<file path="src/rtl/sum_accumulator_if.sv">
// ---------------------------------------------------------------------------
// sum_accumulator_if
//
// Purpose:
//   Bundles the two valid/ready streams of the sum accumulator into a single
//   interface. The upstream side carries signed samples plus the frame
//   length. The downstream side carries the frame total and its saturation
//   flag.
//
// Signals:
//   in_data    IN_W    signed sample from the adder stage
//   in_valid   1       in_data valid
//   in_ready   1       accumulator can accept in_data this cycle
//   frame_len  CNT_W   samples per frame, taken on the first accept of a frame
//   out_data   OUT_W   signed frame total
//   out_valid  1       out_data valid
//   out_ready  1       downstream accepts out_data this cycle
//   out_sat    1       frame total was clamped somewhere in the frame
//
// Modports:
//   master  drives the samples and out_ready (producer / environment side)
//   slave   the accumulator itself
// ---------------------------------------------------------------------------
interface sum_accumulator_if #(
    parameter int IN_W  = 2,
    parameter int OUT_W = 5,
    parameter int CNT_W = 4
);
    logic [IN_W-1:0]  in_data;
    logic             in_valid;
    logic             in_ready;
    logic [CNT_W-1:0] frame_len;
    logic [OUT_W-1:0] out_data;
    logic             out_valid;
    logic             out_ready;
    logic             out_sat;

    modport master (
        output in_data,
        output in_valid,
        input  in_ready,
        output frame_len,
        input  out_data,
        input  out_valid,
        output out_ready,
        input  out_sat
    );

    modport slave (
        input  in_data,
        input  in_valid,
        output in_ready,
        input  frame_len,
        output out_data,
        output out_valid,
        input  out_ready,
        output out_sat
    );
endinterface

</file>
<file path="src/rtl/sum_accumulator.sv">
// ---------------------------------------------------------------------------
// sum_accumulator
//
// Purpose:
//   This block sits downstream of the 2-bit signed adder stage. It collects a
//   frame of signed samples over a valid/ready handshake. It adds them into
//   an OUT_W-bit running total. It then presents one frame total over a
//   second valid/ready handshake.
//
//   Frame flow:
//     IDLE  -> first accepted sample latches the frame length and seeds the
//              total. A frame of length 1 goes straight to HOLD.
//     ACCUM -> each accepted sample is added. The sample that completes the
//              frame moves to HOLD.
//     HOLD  -> the total is presented. Input is stalled until the
//              downstream side takes the total, then the block returns to
//              IDLE with everything cleared.
//   A frame_len of 0 is treated as 1. Later changes to frame_len within a
//   frame have no effect.
//
// Ports:
//   clk    in   rising-edge clock
//   rst_n  in   asynchronous active-low reset. It drops any frame in flight.
//   bus    sum_accumulator_if.slave. It carries the sample stream
//          (in_data/in_valid/in_ready/frame_len) and the total stream
//          (out_data/out_valid/out_ready/out_sat).
//
// Configuration:
//   SUM_ACCUMULATOR_SAT_EN
//     Defined: every add clamps to [-2^(OUT_W-1), 2^(OUT_W-1)-1], and any
//     clamp raises a sticky out_sat for the frame.
//     Undefined (default): every add wraps in two's complement to OUT_W bits,
//     and out_sat stays 0.
// ---------------------------------------------------------------------------
module sum_accumulator #(
    parameter int IN_W  = 2,
    parameter int OUT_W = 5,
    parameter int CNT_W = 4
) (
    input  logic             clk,
    input  logic             rst_n,
    sum_accumulator_if.slave bus
);

    typedef enum logic [1:0] {
        IDLE  = 2'd0,
        ACCUM = 2'd1,
        HOLD  = 2'd2
    } state_t;

    // In the saturating build the adder is one bit wider than the result, so
    // overflow is visible before the clamp. The wrapping build only needs
    // OUT_W bits, because two's-complement wrap discards the carry anyway.
`ifdef SUM_ACCUMULATOR_SAT_EN
    localparam int SUM_W = OUT_W + 1;
`else
    localparam int SUM_W = OUT_W;
`endif

    state_t                  r_state;
    state_t                  w_nextState;

    logic signed [OUT_W-1:0] r_acc;
    logic [CNT_W-1:0]        r_cnt;
    logic [CNT_W-1:0]        r_lenQ;
    logic                    r_sat;

    logic                    w_accept;
    logic                    w_deliver;
    logic [CNT_W-1:0]        w_lenEff;
    logic [CNT_W-1:0]        w_cntNext;
    logic                    w_lastSample;

    logic signed [OUT_W-1:0] w_base;
    logic signed [SUM_W-1:0] w_sampleExt;
    logic signed [SUM_W-1:0] w_baseExt;
    logic signed [SUM_W-1:0] w_sum;
    logic signed [OUT_W-1:0] w_accNext;
    logic                    w_clamp;

    // Handshake events on both streams. HOLD is the only state that stalls
    // input. It is also the only state that offers output. So an accept and a
    // delivery can never happen in the same cycle.
    assign w_accept  = bus.in_valid & bus.in_ready;
    assign w_deliver = bus.out_valid & bus.out_ready;

    // A zero length is promoted to a single-sample frame, so every frame
    // produces exactly one total.
    assign w_lenEff  = (bus.frame_len == '0) ? CNT_W'(1) : bus.frame_len;
    assign w_cntNext = r_cnt + CNT_W'(1);

    // Decides whether the sample being accepted now closes the frame.
    // In IDLE the length has not been latched yet, so the live promoted
    // frame_len is used instead of r_lenQ.
    assign w_lastSample = (r_state == IDLE) ? (w_lenEff == CNT_W'(1))
                                            : (w_cntNext == r_lenQ);

    // The first sample of a frame starts from zero rather than from whatever
    // r_acc holds. r_acc is already cleared on delivery and on reset, but this
    // keeps the seed explicit.
    assign w_base      = (r_state == IDLE) ? '0 : r_acc;
    assign w_sampleExt = SUM_W'($signed(bus.in_data));
    assign w_baseExt   = SUM_W'(w_base);
    assign w_sum       = w_sampleExt + w_baseExt;

`ifdef SUM_ACCUMULATOR_SAT_EN
    localparam logic signed [OUT_W-1:0] MAX_V = {1'b0, {(OUT_W-1){1'b1}}};
    localparam logic signed [OUT_W-1:0] MIN_V = {1'b1, {(OUT_W-1){1'b0}}};

    // Range reduction with clamping. The sum left the OUT_W range exactly
    // when its two top bits disagree. The extra top bit then tells which
    // rail to clamp to.
    always_comb begin
        w_accNext = w_sum[OUT_W-1:0];
        w_clamp   = 1'b0;
        if (w_sum[SUM_W-1] != w_sum[SUM_W-2]) begin
            w_clamp   = 1'b1;
            w_accNext = w_sum[SUM_W-1] ? MIN_V : MAX_V;
        end
    end
`else
    // Range reduction by two's-complement wrap. The OUT_W-bit sum already
    // is the wrapped value, and nothing is ever flagged.
    assign w_accNext = w_sum;
    assign w_clamp   = 1'b0;
`endif

    // State register. Reset discards any partial frame or pending total.
    always_ff @(posedge clk or negedge rst_n) begin
        if (!rst_n) begin
            r_state <= IDLE;
        end else begin
            r_state <= w_nextState;
        end
    end

    // Next-state logic. A frame ends on the accept that completes its sample
    // count, and it is released only by a downstream delivery.
    always_comb begin
        w_nextState = r_state;
        unique case (r_state)
            IDLE: begin
                if (w_accept) begin
                    w_nextState = w_lastSample ? HOLD : ACCUM;
                end
            end
            ACCUM: begin
                if (w_accept && w_lastSample) begin
                    w_nextState = HOLD;
                end
            end
            HOLD: begin
                if (w_deliver) begin
                    w_nextState = IDLE;
                end
            end
            default: begin
                w_nextState = IDLE;
            end
        endcase
    end

    // Accumulator datapath:
    //   - Gaps in in_valid leave acc and cnt untouched. There is no timeout.
    //   - The frame length is latched only on the first accept, which makes
    //     the frame immune to frame_len changes mid-frame.
    //   - The sticky saturation flag collects every clamp in the frame and is
    //     cleared together with the total when the total is delivered.
    always_ff @(posedge clk or negedge rst_n) begin
        if (!rst_n) begin
            r_acc  <= '0;
            r_cnt  <= '0;
            r_lenQ <= '0;
            r_sat  <= 1'b0;
        end else if (w_accept) begin
            r_acc <= w_accNext;
            r_sat <= r_sat | w_clamp;
            if (r_state == IDLE) begin
                r_cnt  <= CNT_W'(1);
                r_lenQ <= w_lenEff;
            end else begin
                r_cnt <= w_cntNext;
            end
        end else if (w_deliver) begin
            r_acc <= '0;
            r_cnt <= '0;
            r_sat <= 1'b0;
        end
    end

    // Output decode. in_ready is gated by rst_n, so it reads 0 for as long
    // as reset is held. It rises in the first cycle after release.
    // The total and the flag are only presented in HOLD. They stay put while
    // the downstream side stalls, because r_acc and r_sat cannot change in
    // HOLD.
    assign bus.in_ready  = rst_n & (r_state != HOLD);
    assign bus.out_valid = (r_state == HOLD);
    assign bus.out_data  = (r_state == HOLD) ? r_acc : '0;
    assign bus.out_sat   = (r_state == HOLD) & r_sat;

endmodule

</file>
<file path="src/flat_wrapper.sv">
// flat-port wrapper written by rule: the top's interface ports become plain ports
module sum_accumulator_flat 
#(
    parameter int IN_W  = 2,
    parameter int OUT_W = 5,
    parameter int CNT_W = 4
)
  (clk, rst_n, bus_in_data, bus_in_valid, bus_in_ready, bus_frame_len, bus_out_data, bus_out_valid, bus_out_ready, bus_out_sat);
  sum_accumulator_if #(.IN_W(IN_W), .OUT_W(OUT_W), .CNT_W(CNT_W)) bus_i ();
  input  logic clk;
  input  logic rst_n;
  input wire logic [$bits(bus_i.in_data)-1:0] bus_in_data;
  input wire logic [$bits(bus_i.in_valid)-1:0] bus_in_valid;
  output wire logic [$bits(bus_i.in_ready)-1:0] bus_in_ready;
  input wire logic [$bits(bus_i.frame_len)-1:0] bus_frame_len;
  output wire logic [$bits(bus_i.out_data)-1:0] bus_out_data;
  output wire logic [$bits(bus_i.out_valid)-1:0] bus_out_valid;
  input wire logic [$bits(bus_i.out_ready)-1:0] bus_out_ready;
  output wire logic [$bits(bus_i.out_sat)-1:0] bus_out_sat;
  assign bus_i.in_data = bus_in_data;
  assign bus_i.in_valid = bus_in_valid;
  assign bus_in_ready = bus_i.in_ready;
  assign bus_i.frame_len = bus_frame_len;
  assign bus_out_data = bus_i.out_data;
  assign bus_out_valid = bus_i.out_valid;
  assign bus_i.out_ready = bus_out_ready;
  assign bus_out_sat = bus_i.out_sat;
  sum_accumulator #(.IN_W(IN_W), .OUT_W(OUT_W), .CNT_W(CNT_W)) u_core (.clk(clk), .rst_n(rst_n), .bus(bus_i));
endmodule
</file>
<file path="config.mk">
export PLATFORM = ihp-sg13g2
export DESIGN_NAME = sum_accumulator_flat
export DESIGN_NICKNAME = d
export VERILOG_FILES = /design/src/rtl/sum_accumulator_if.sv /design/src/rtl/sum_accumulator.sv /design/src/flat_wrapper.sv
export SDC_FILE = /design/constraint.sdc
export NUM_CORES = 1
export LEC_CHECK = 0
export BUFFER_PORTS_ARGS = -buffer_cell sg13g2_buf_4
export CAP_MARGIN = 20
export CORE_MARGIN = 18
export CORE_UTILIZATION = 29
export CTS_CLUSTER_DIAMETER = 60
export CTS_CLUSTER_SIZE = 5
export DETAILED_ROUTE_END_ITERATION = 8
export GPL_ROUTABILITY_DRIVEN = 0
export HOLD_SLACK_MARGIN = 0.02
export PLACE_DENSITY = 0.55
export SYNTH_ARGS = -nofsm -noshare
export SYNTH_HDL_FRONTEND = slang
export SYNTH_SLANG_ARGS = --single-unit
export TNS_END_PERCENT = 50
</file>
<file path="constraint.sdc">
create_clock -name clk -period 1.2 [get_ports clk]
set_input_delay 0.12 -clock clk [delete_from_list [all_inputs] [get_ports clk]]
set_output_delay 0.12 -clock clk [all_outputs]
set_load 0.02 [all_outputs]
</file>
==> results by group, run 1 <==
Routing
  • Drt total wl: 3220 µm
  • Initial DRC count: 59
  • Routed vias: 866
  • Post-DRT Antenna Nets: 0
  • Vias/cell: 6.14
  • DR pass1 iterations: 4
  • Routed len/inst: 22.8 µm
  • Residual DRC: 0

Worst setup path
  • Setup crit end kind: flop
  • Slowest stage cell on the critical path: dfrbpq_1
  • Startpoint Class: flop
  • Max FO, Critical Path: 4
  • Crit-path max cell delay: 0.22 ns
  • CP Class: flop to flop
  • Required @ worst endpoint: 1.27 ns
  • Crit path DAT: 1.11 ns
  • CP Cell Sequence: xnor2_1 -> mux2_1 -> o21ai_1 -> and4_1 -> a21o_1

Yosys
  • Synth warnings: 1
  • Syn_area_per_cell: 14.9 µm²
  • Yosys top cell by area: dfrbpq_1
  • Most area-consuming cells after synthesis: dfrbpq_1 42%, o21ai_1 9.4%, xnor2_1 5.8%
  • Cell area after synthesis: 1740 µm²
  • Main synth FF type: dfrbpq_1
  • Yosys cell types: 27
  • Mapped Cells: 117
  • Commonest cells in the netlist: 18 x o21ai_1, 15 x dfrbpq_1, 11 x nor2_1
  • Sequential area share after synthesis: 42.1%
  • Synthesized Nets: 127
  • Dominant cell by count in the synthesized netlist: o21ai_1
  • Synth top area share: 42.1%
  • Number of synthesized register bits: 15

Floorplanning
  • Well Taps: 0
  • Die ar.: 12900 µm²
  • Num rows: 20
  • Die Ht: 114 µm
  • I/O pins: 18
  • Initial Util: 29.8%
  • Die W: 114 µm
  • CORE AREA: 5840 µm²

Clock tree
  • CTS tree: done
  • CTS resizes: 0
  • Worst-path clk slew: 0.04 ns
  • Post-CTS Setup Repair Bufs: 0
  • H-tree Lvls: 2
  • Root Driver: buf_4
  • Hold_buf cts: 0
  • Num CTS Buffers: 5
  • Worst skew pair latency: 0.18 ns
  • Sink Count: 15
  • Clock tree buffer depth: 2

Flow run
  • Max_cap viols: 0

Worst hold path
  • Hold WC Path Type: primary input to flop

Global routing
  • Total track usage: 3.75%
  • Remaining Overflow, GRT: 0
  • Initial antenna violation count: 0
  • First-pass GRT wire length: 5200 µm
  • Number of global-route vias before repair: 890
  • Largest net degree at the start of global routing: 9

Timing
  • FMAX: 0.964 GHz
  • Pins over their fanout limit: 0
  • Rel. slew slack: 89.2%
  • Crit path time final: 1.04 ns
  • Hold Violations, Final: 0
  • Setup violators final: 0
  • Worst Max-Slew Pin Slew: 0.271 ns
  • Slew Viols, Final: 0
  • Layout Skew: 0.00155 ns
  • Final worst path period share: 86.5%
  • Setup_tns: 0 ns
  • RSZ-0062 raised after global routing: no
  • Hold slack: 0.130 ns

Placed design
  • Port buffer count: 16
  • DP HPWL: 2500 µm
  • Placed cell count: 135
  • Placed Area: 1970 µm²

Cells and area
  • Layout area overhead: 17.2%
  • Final nets: 152
  • Core Util, Final: 35.0%
  • Fillers: 374
  • Layout Cells excl Fill: 141
  • Fraction of layout cells with a size suffix above 1: 17.7%
  • Design area: 2040 µm²
  • Ant diodes: 0

Power and ir drop
  • Worst VDD drop: 9490 µV
  • PwrDens: 905 nW/µm²
  • Leak pwr: 249 nW

Outcome
  • Run status: complete, no violations
[power by group]
part / internal, mW / total (mW) / switching (mW)
logic: 0.269 / 0.531 / 0.262
clock network: 0.155 / 0.278 / 0.122
registers: 0.933 / 1.04 / 0.107
[cells by family (layout without fill, tap and decap cells)]
kind of cell | after synthesis | after routing | share of synthesized area [%]
multiplexers | 5 | 5 | 5.20
flip-flops | 15 | 15 | 42.1
AND/OR/NAND/NOR | 54 | 54 | 27.4
buffers and inverters | 10 | 34 | 5.31
other | 1 | 1 | 0.416
XOR/XNOR | 7 | 7 | 5.83
AO/OA/AOI/OAI | 25 | 25 | 13.7
[area by class of cell]
class                      instances  area, µm²  area share, %
multi-input combinational         91        909           44.5
sequential                        15        735           36.0
timing repair buffer              24        290           14.2
clock buffer                       5       72.6           3.55
inverter                           4       23.6           1.15
tie                                1       7.26          0.355
clock inverter                     1       5.44          0.266
[path summary, 6_finish.rpt]
check                      slack (ns)           endpoint  cells past startpoint             start
min in group asynchronous        0.37   u_core.r_lenQ[3]                      2             rst_n
hold reg to reg                  0.30   u_core.r_lenQ[0]                      2  u_core.r_lenQ[0]
setup / recovery                 0.16  u_core.r_state[1]                      5   u_core.r_cnt[2]
max in group asynchronous        0.79    u_core.r_acc[1]                      2             rst_n
hold / removal                   0.13   u_core.r_lenQ[3]                      2  bus_frame_len[3]
setup reg to reg                 0.16  u_core.r_state[1]                      5   u_core.r_cnt[2]
[cells in the final DEF, fill, tap and decap left out, types with 4 or more instances in the layout]
| master | instances |
|---|---|
| nor2b_1 | 4 |
| dfrbpq_1 | 15 |
| nand2b_1 | 5 |
| inv_1 | 4 |
| o21ai_1 | 18 |
| buf_1 | 8 |
| buf_4 | 21 |
| mux2_1 | 5 |
| nand2_1 | 7 |
| nand3_1 | 6 |
| xnor2_1 | 7 |
| nor2_1 | 11 |
| nor3_1 | 4 |
| and2_1 | 9 |
[state kept, by name (all words and copies together) (netlist names)]
signal	flops
u_core.r_cnt	4
u_core.r_acc	5
u_core.r_state	2
u_core.r_lenQ	4
[routing by layer]
metal / up-vias / wire length [µm] / share of wire, % / track usage (%)
Metal5: - / 0 / 0 / 0
Metal4: 0 / 107 / 3.3 / 0.0753
Metal3: 29 / 1310 / 41 / 5.22
Metal2: 379 / 1810 / 56 / 10.4
Metal1: 458 / - / - / -
[worst max-delay path: cells and delay by family, from the launching register on]
family | cells | cell delay [ns]
mux | 1 | 0.19
flops | 1 | 0.22
xor+xnor | 1 | 0.14
simple gates | 1 | 0.18
compound gates | 2 | 0.20
[metrics by stage]
stage / total power, mW / setup WS, ns
6_report: 1.85 / 0.162
5_1_grt: 1.96 / 0.0898
4_1_cts: 1.86 / 0.163
3_5_place_dp: 1.57 / 0.177
3_3_place_gp: 1.56 / 0.207
2_1_floorplan: 1.46 / 0.244
(Power assumes the default switching activity.)
==> run 2, diff against run 1 <==
- ABC_AREA: default -> 1
- RECOVER_POWER: default -> 100
==> results by group, run 2 <==
Routing
  • Initial DRC count: 30 (was 59)
  • Routed len/inst: 19.8 µm (was 22.8 µm)
  • Vias/cell: 5.55 (was 6.14)
  • Residual DRC: 0 (unchanged)
  • DR pass1 iterations: 4 (unchanged)
  • Metal3 wire length: 1230 µm (was 1310 µm)
  • Routed vias: 844 (was 866)
  • Drt total wl: 3010 µm (was 3220 µm)
  • Metal4 WL: 20 µm (was 107 µm)
  • DRT Metal2 WL: 1760 µm (was 1810 µm)
  • Post-DRT Antenna Nets: 0 (unchanged)

Worst hold path
  • Hold Startpoint: bus_frame_len[2] (was bus_frame_len[3])
  • WHS Endpoint: u_core.r_lenQ[2] (was u_core.r_lenQ[3])
  • Hold Path Stages: 2 (unchanged)
  • Hold WC Path Type: primary input to flop (unchanged)

Flow run
  • Max_cap viols: 0 (unchanged)

Cells and area
  • Largest Register: u_core.r_acc (unchanged)
  • Fillers: 398 (was 374)
  • Core Util, Final: 34.9% (was 35.0%)
  • Fraction of layout cells with a size suffix above 1: 16.4% (was 17.7%)
  • Multi-input logic area: 875 µm² (was 909 µm²)
  • Ant diodes: 0 (unchanged)
  • Storage element area: 735 µm² (unchanged)
  • Most frequent cells in the layout: 17 x inv_1, 17 x nand2_1, 15 x dfrbpq_1, 14 x buf_4 (was 21 x buf_4, 18 x o21ai_1, 15 x dfrbpq_1, 11 x nor2_1, 9 x and2_1)
  • Layout area overhead: 16.5% (was 17.2%)
  • Biggest regs: u_core.r_acc: 5 flops, u_core.r_cnt: 4 flops, u_core.r_lenQ: 4 flops (unchanged)
  • Final nets: 163 (was 152)
  • Max reg flops: 5 (unchanged)

Placed design
  • DP HPWL: 2450 µm (was 2500 µm)
  • Port buffer count: 16 (unchanged)

Yosys
  • Dominant cell by count in the synthesized netlist: nand2_1 (was o21ai_1)
  • Synth warnings: 1 (unchanged)
  • Number of synthesized register bits: 15 (unchanged)
  • Synthesized Nets: 136 (was 127)
  • Most area-consuming cells after synthesis: dfrbpq_1 42%, nand2_1 7.1%, o21ai_1 6.3% (was dfrbpq_1 42%, o21ai_1 9.4%, xnor2_1 5.8%)
  • Sequential area share after synthesis: 42.3% (was 42.1%)
  • Main synth FF type: dfrbpq_1 (unchanged)
  • Commonest cells in the netlist: 17 x nand2_1, 15 x dfrbpq_1, 15 x inv_1 (was 18 x o21ai_1, 15 x dfrbpq_1, 11 x nor2_1)
  • Yosys top cell by area: dfrbpq_1 (unchanged)
  • Cell area after synthesis: 1740 µm² (about the same)
  • Mapped Cells: 126 (was 117)
  • Syn_area_per_cell: 13.8 µm² (was 14.9 µm²)
  • Synth top area share: 42.3% (was 42.1%)
  • Yosys cell types: 23 (was 27)

Global routing
  • Largest net degree at the start of global routing: 9 (unchanged)
  • Initial antenna violation count: 0 (unchanged)
  • Remaining Overflow, GRT: 0 (unchanged)
  • Total track usage: 3.51% (was 3.75%)
  • First-pass GRT wire length: 4960 µm (was 5200 µm)
  • Number of global-route vias before repair: 870 (was 890)

Clock tree
  • CTS tree: done (unchanged)
  • Sink Count: 15 (unchanged)
  • Worst-path clk slew: 0.04 ns (about the same)
  • Num CTS Buffers: 5 (unchanged)
  • Root Driver: buf_4 (unchanged)
  • Worst skew pair latency: 0.18 ns (about the same)
  • H-tree Lvls: 2 (unchanged)
  • Clock tree buffer depth: 2 (unchanged)

Worst setup path
  • CP Class: flop to output pin (was flop to flop)
  • R2r setup slk: 0.14 ns (was 0.16 ns)
  • Startpoint Class: flop (unchanged)
  • Required @ worst endpoint: 1.08 ns (was 1.27 ns)
  • Max FO, Critical Path: 5 (was 4)
  • Reg-to-Reg End: u_core.r_acc[3] (was u_core.r_state[1])
  • Crit Reg-Reg Startpoint: u_core.r_state[0] (was u_core.r_cnt[2])
  • Crit path DAT: 0.95 ns (was 1.11 ns)
  • Reg2reg path depth: 9 (was 5)
  • Worst Setup SP: u_core.r_state[1] (was u_core.r_cnt[2])
  • Setup crit end kind: output pin (was flop)

Timing
  • FMAX: 0.938 GHz (was 0.964 GHz)
  • Crit path time final: 1.07 ns (was 1.04 ns)
  • Final worst path period share: 88.9% (was 86.5%)
  • Setup violators final: 0 (unchanged)
  • Worst Max-Slew Pin Slew: 0.222 ns (was 0.271 ns)
  • Setup_tns: 0 ns (unchanged)
  • Layout Skew: 0.00241 ns (was 0.00155 ns)
  • Hold Violations, Final: 0 (unchanged)
  • Pins over their fanout limit: 0 (unchanged)
  • Slew Viols, Final: 0 (unchanged)
  • Rel. slew slack: 91.1% (was 89.2%)
  • RSZ-0062 raised after global routing: no (unchanged)

Floorplanning
  • Die W: 113 µm (was 114 µm)
  • Num rows: 20 (unchanged)
  • I/O pins: 18 (unchanged)
  • Well Taps: 0 (unchanged)
  • Initial Util: 29.9% (was 29.8%)
  • CORE AREA: 5810 µm² (was 5840 µm²)
  • Die ar.: 12900 µm² (about the same)
  • Die Ht: 113 µm (was 114 µm)

Power and ir drop
  • Total power: 2.13 mW (was 1.85 mW)
  • Worst VDD drop: 5400 µV (was 9490 µV)
  • PwrDens: 1050 nW/µm² (was 905 nW/µm²)
  • Leak pwr: 243 nW (was 249 nW)

Outcome
  • Run status: complete, no violations (unchanged)
run 2: worst max path at each step:
stage                         to  slack [ns]
5_1_grt          bus_out_data[4]       0.005
6_report         bus_out_data[0]        0.13
3_5_place_dp     u_core.r_acc[4]        0.13
2_1_floorplan  u_core.r_state[0]        0.12
4_1_cts          bus_out_data[0]        0.10
3_3_place_gp   u_core.r_state[0]        0.16
run 2: metal layers:
metal | share of wire, % | track usage [%]
Metal5 | 0 | 0
Metal4 | 0.66 | 0
Metal3 | 41 | 5.30
Metal2 | 58 | 9.22
run 2: metrics by stage:
step | area (µm²) | worst slack, ns | hold WS (ns) | cells
2_1_floorplan | 1740 | 0.123 | 0.217 | 126
3_3_place_gp | 1980 | 0.159 | 0.282 | 145
3_5_place_dp | 1980 | 0.133 | 0.287 | 145
4_1_cts | 2060 | 0.101 | 0.124 | 151
5_1_grt | 2020 | 0.00481 | 0.122 | 152
6_report | 2020 | 0.134 | 0.130 | 152
run 2: logic make-up after synthesis:
group,synth area share (%)
multiplexers,3.13
XOR/XNOR,7.52
AND/OR/NAND/NOR,29.4
buffers and inverters,6.99
other,0.418
flip-flops,42.3
AO/OA/AOI/OAI,10.2
run 2: power by group:
part | internal, mW | switching, mW
clock network | 0.155 | 0.115
registers | 0.986 | 0.102
logic | 0.349 | 0.420
run 2: final cells by class:
cell class                      instances  share of cell area (%)
Clock buffer                            5                    3.58
Clock inverter                          1                   0.269
Tie cell                                1                   0.358
Timing Repair Buffer                   22                    11.5
Sequential cell                        15                    36.3
Inverter                               17                    4.84
Multi-Input combinational cell         91                    43.2
run 2: what timing repair did:
item	4_1_cts	5_1_grt
setup buffers	0	1
hold buffers	0	0
endpoints found under the hold margin	0	0
gates resized for setup	0	0
endpoints found under the setup margin	0	1
run 2: critical path, cell delays in order (launching register included):
cell and delay [ns]:
dfrbpq_1 0.21, inv_1 0.05, nor2_2 0.06, buf_1 0.13, inv_1 0.11, nor2_1 0.09, buf_4 0.12
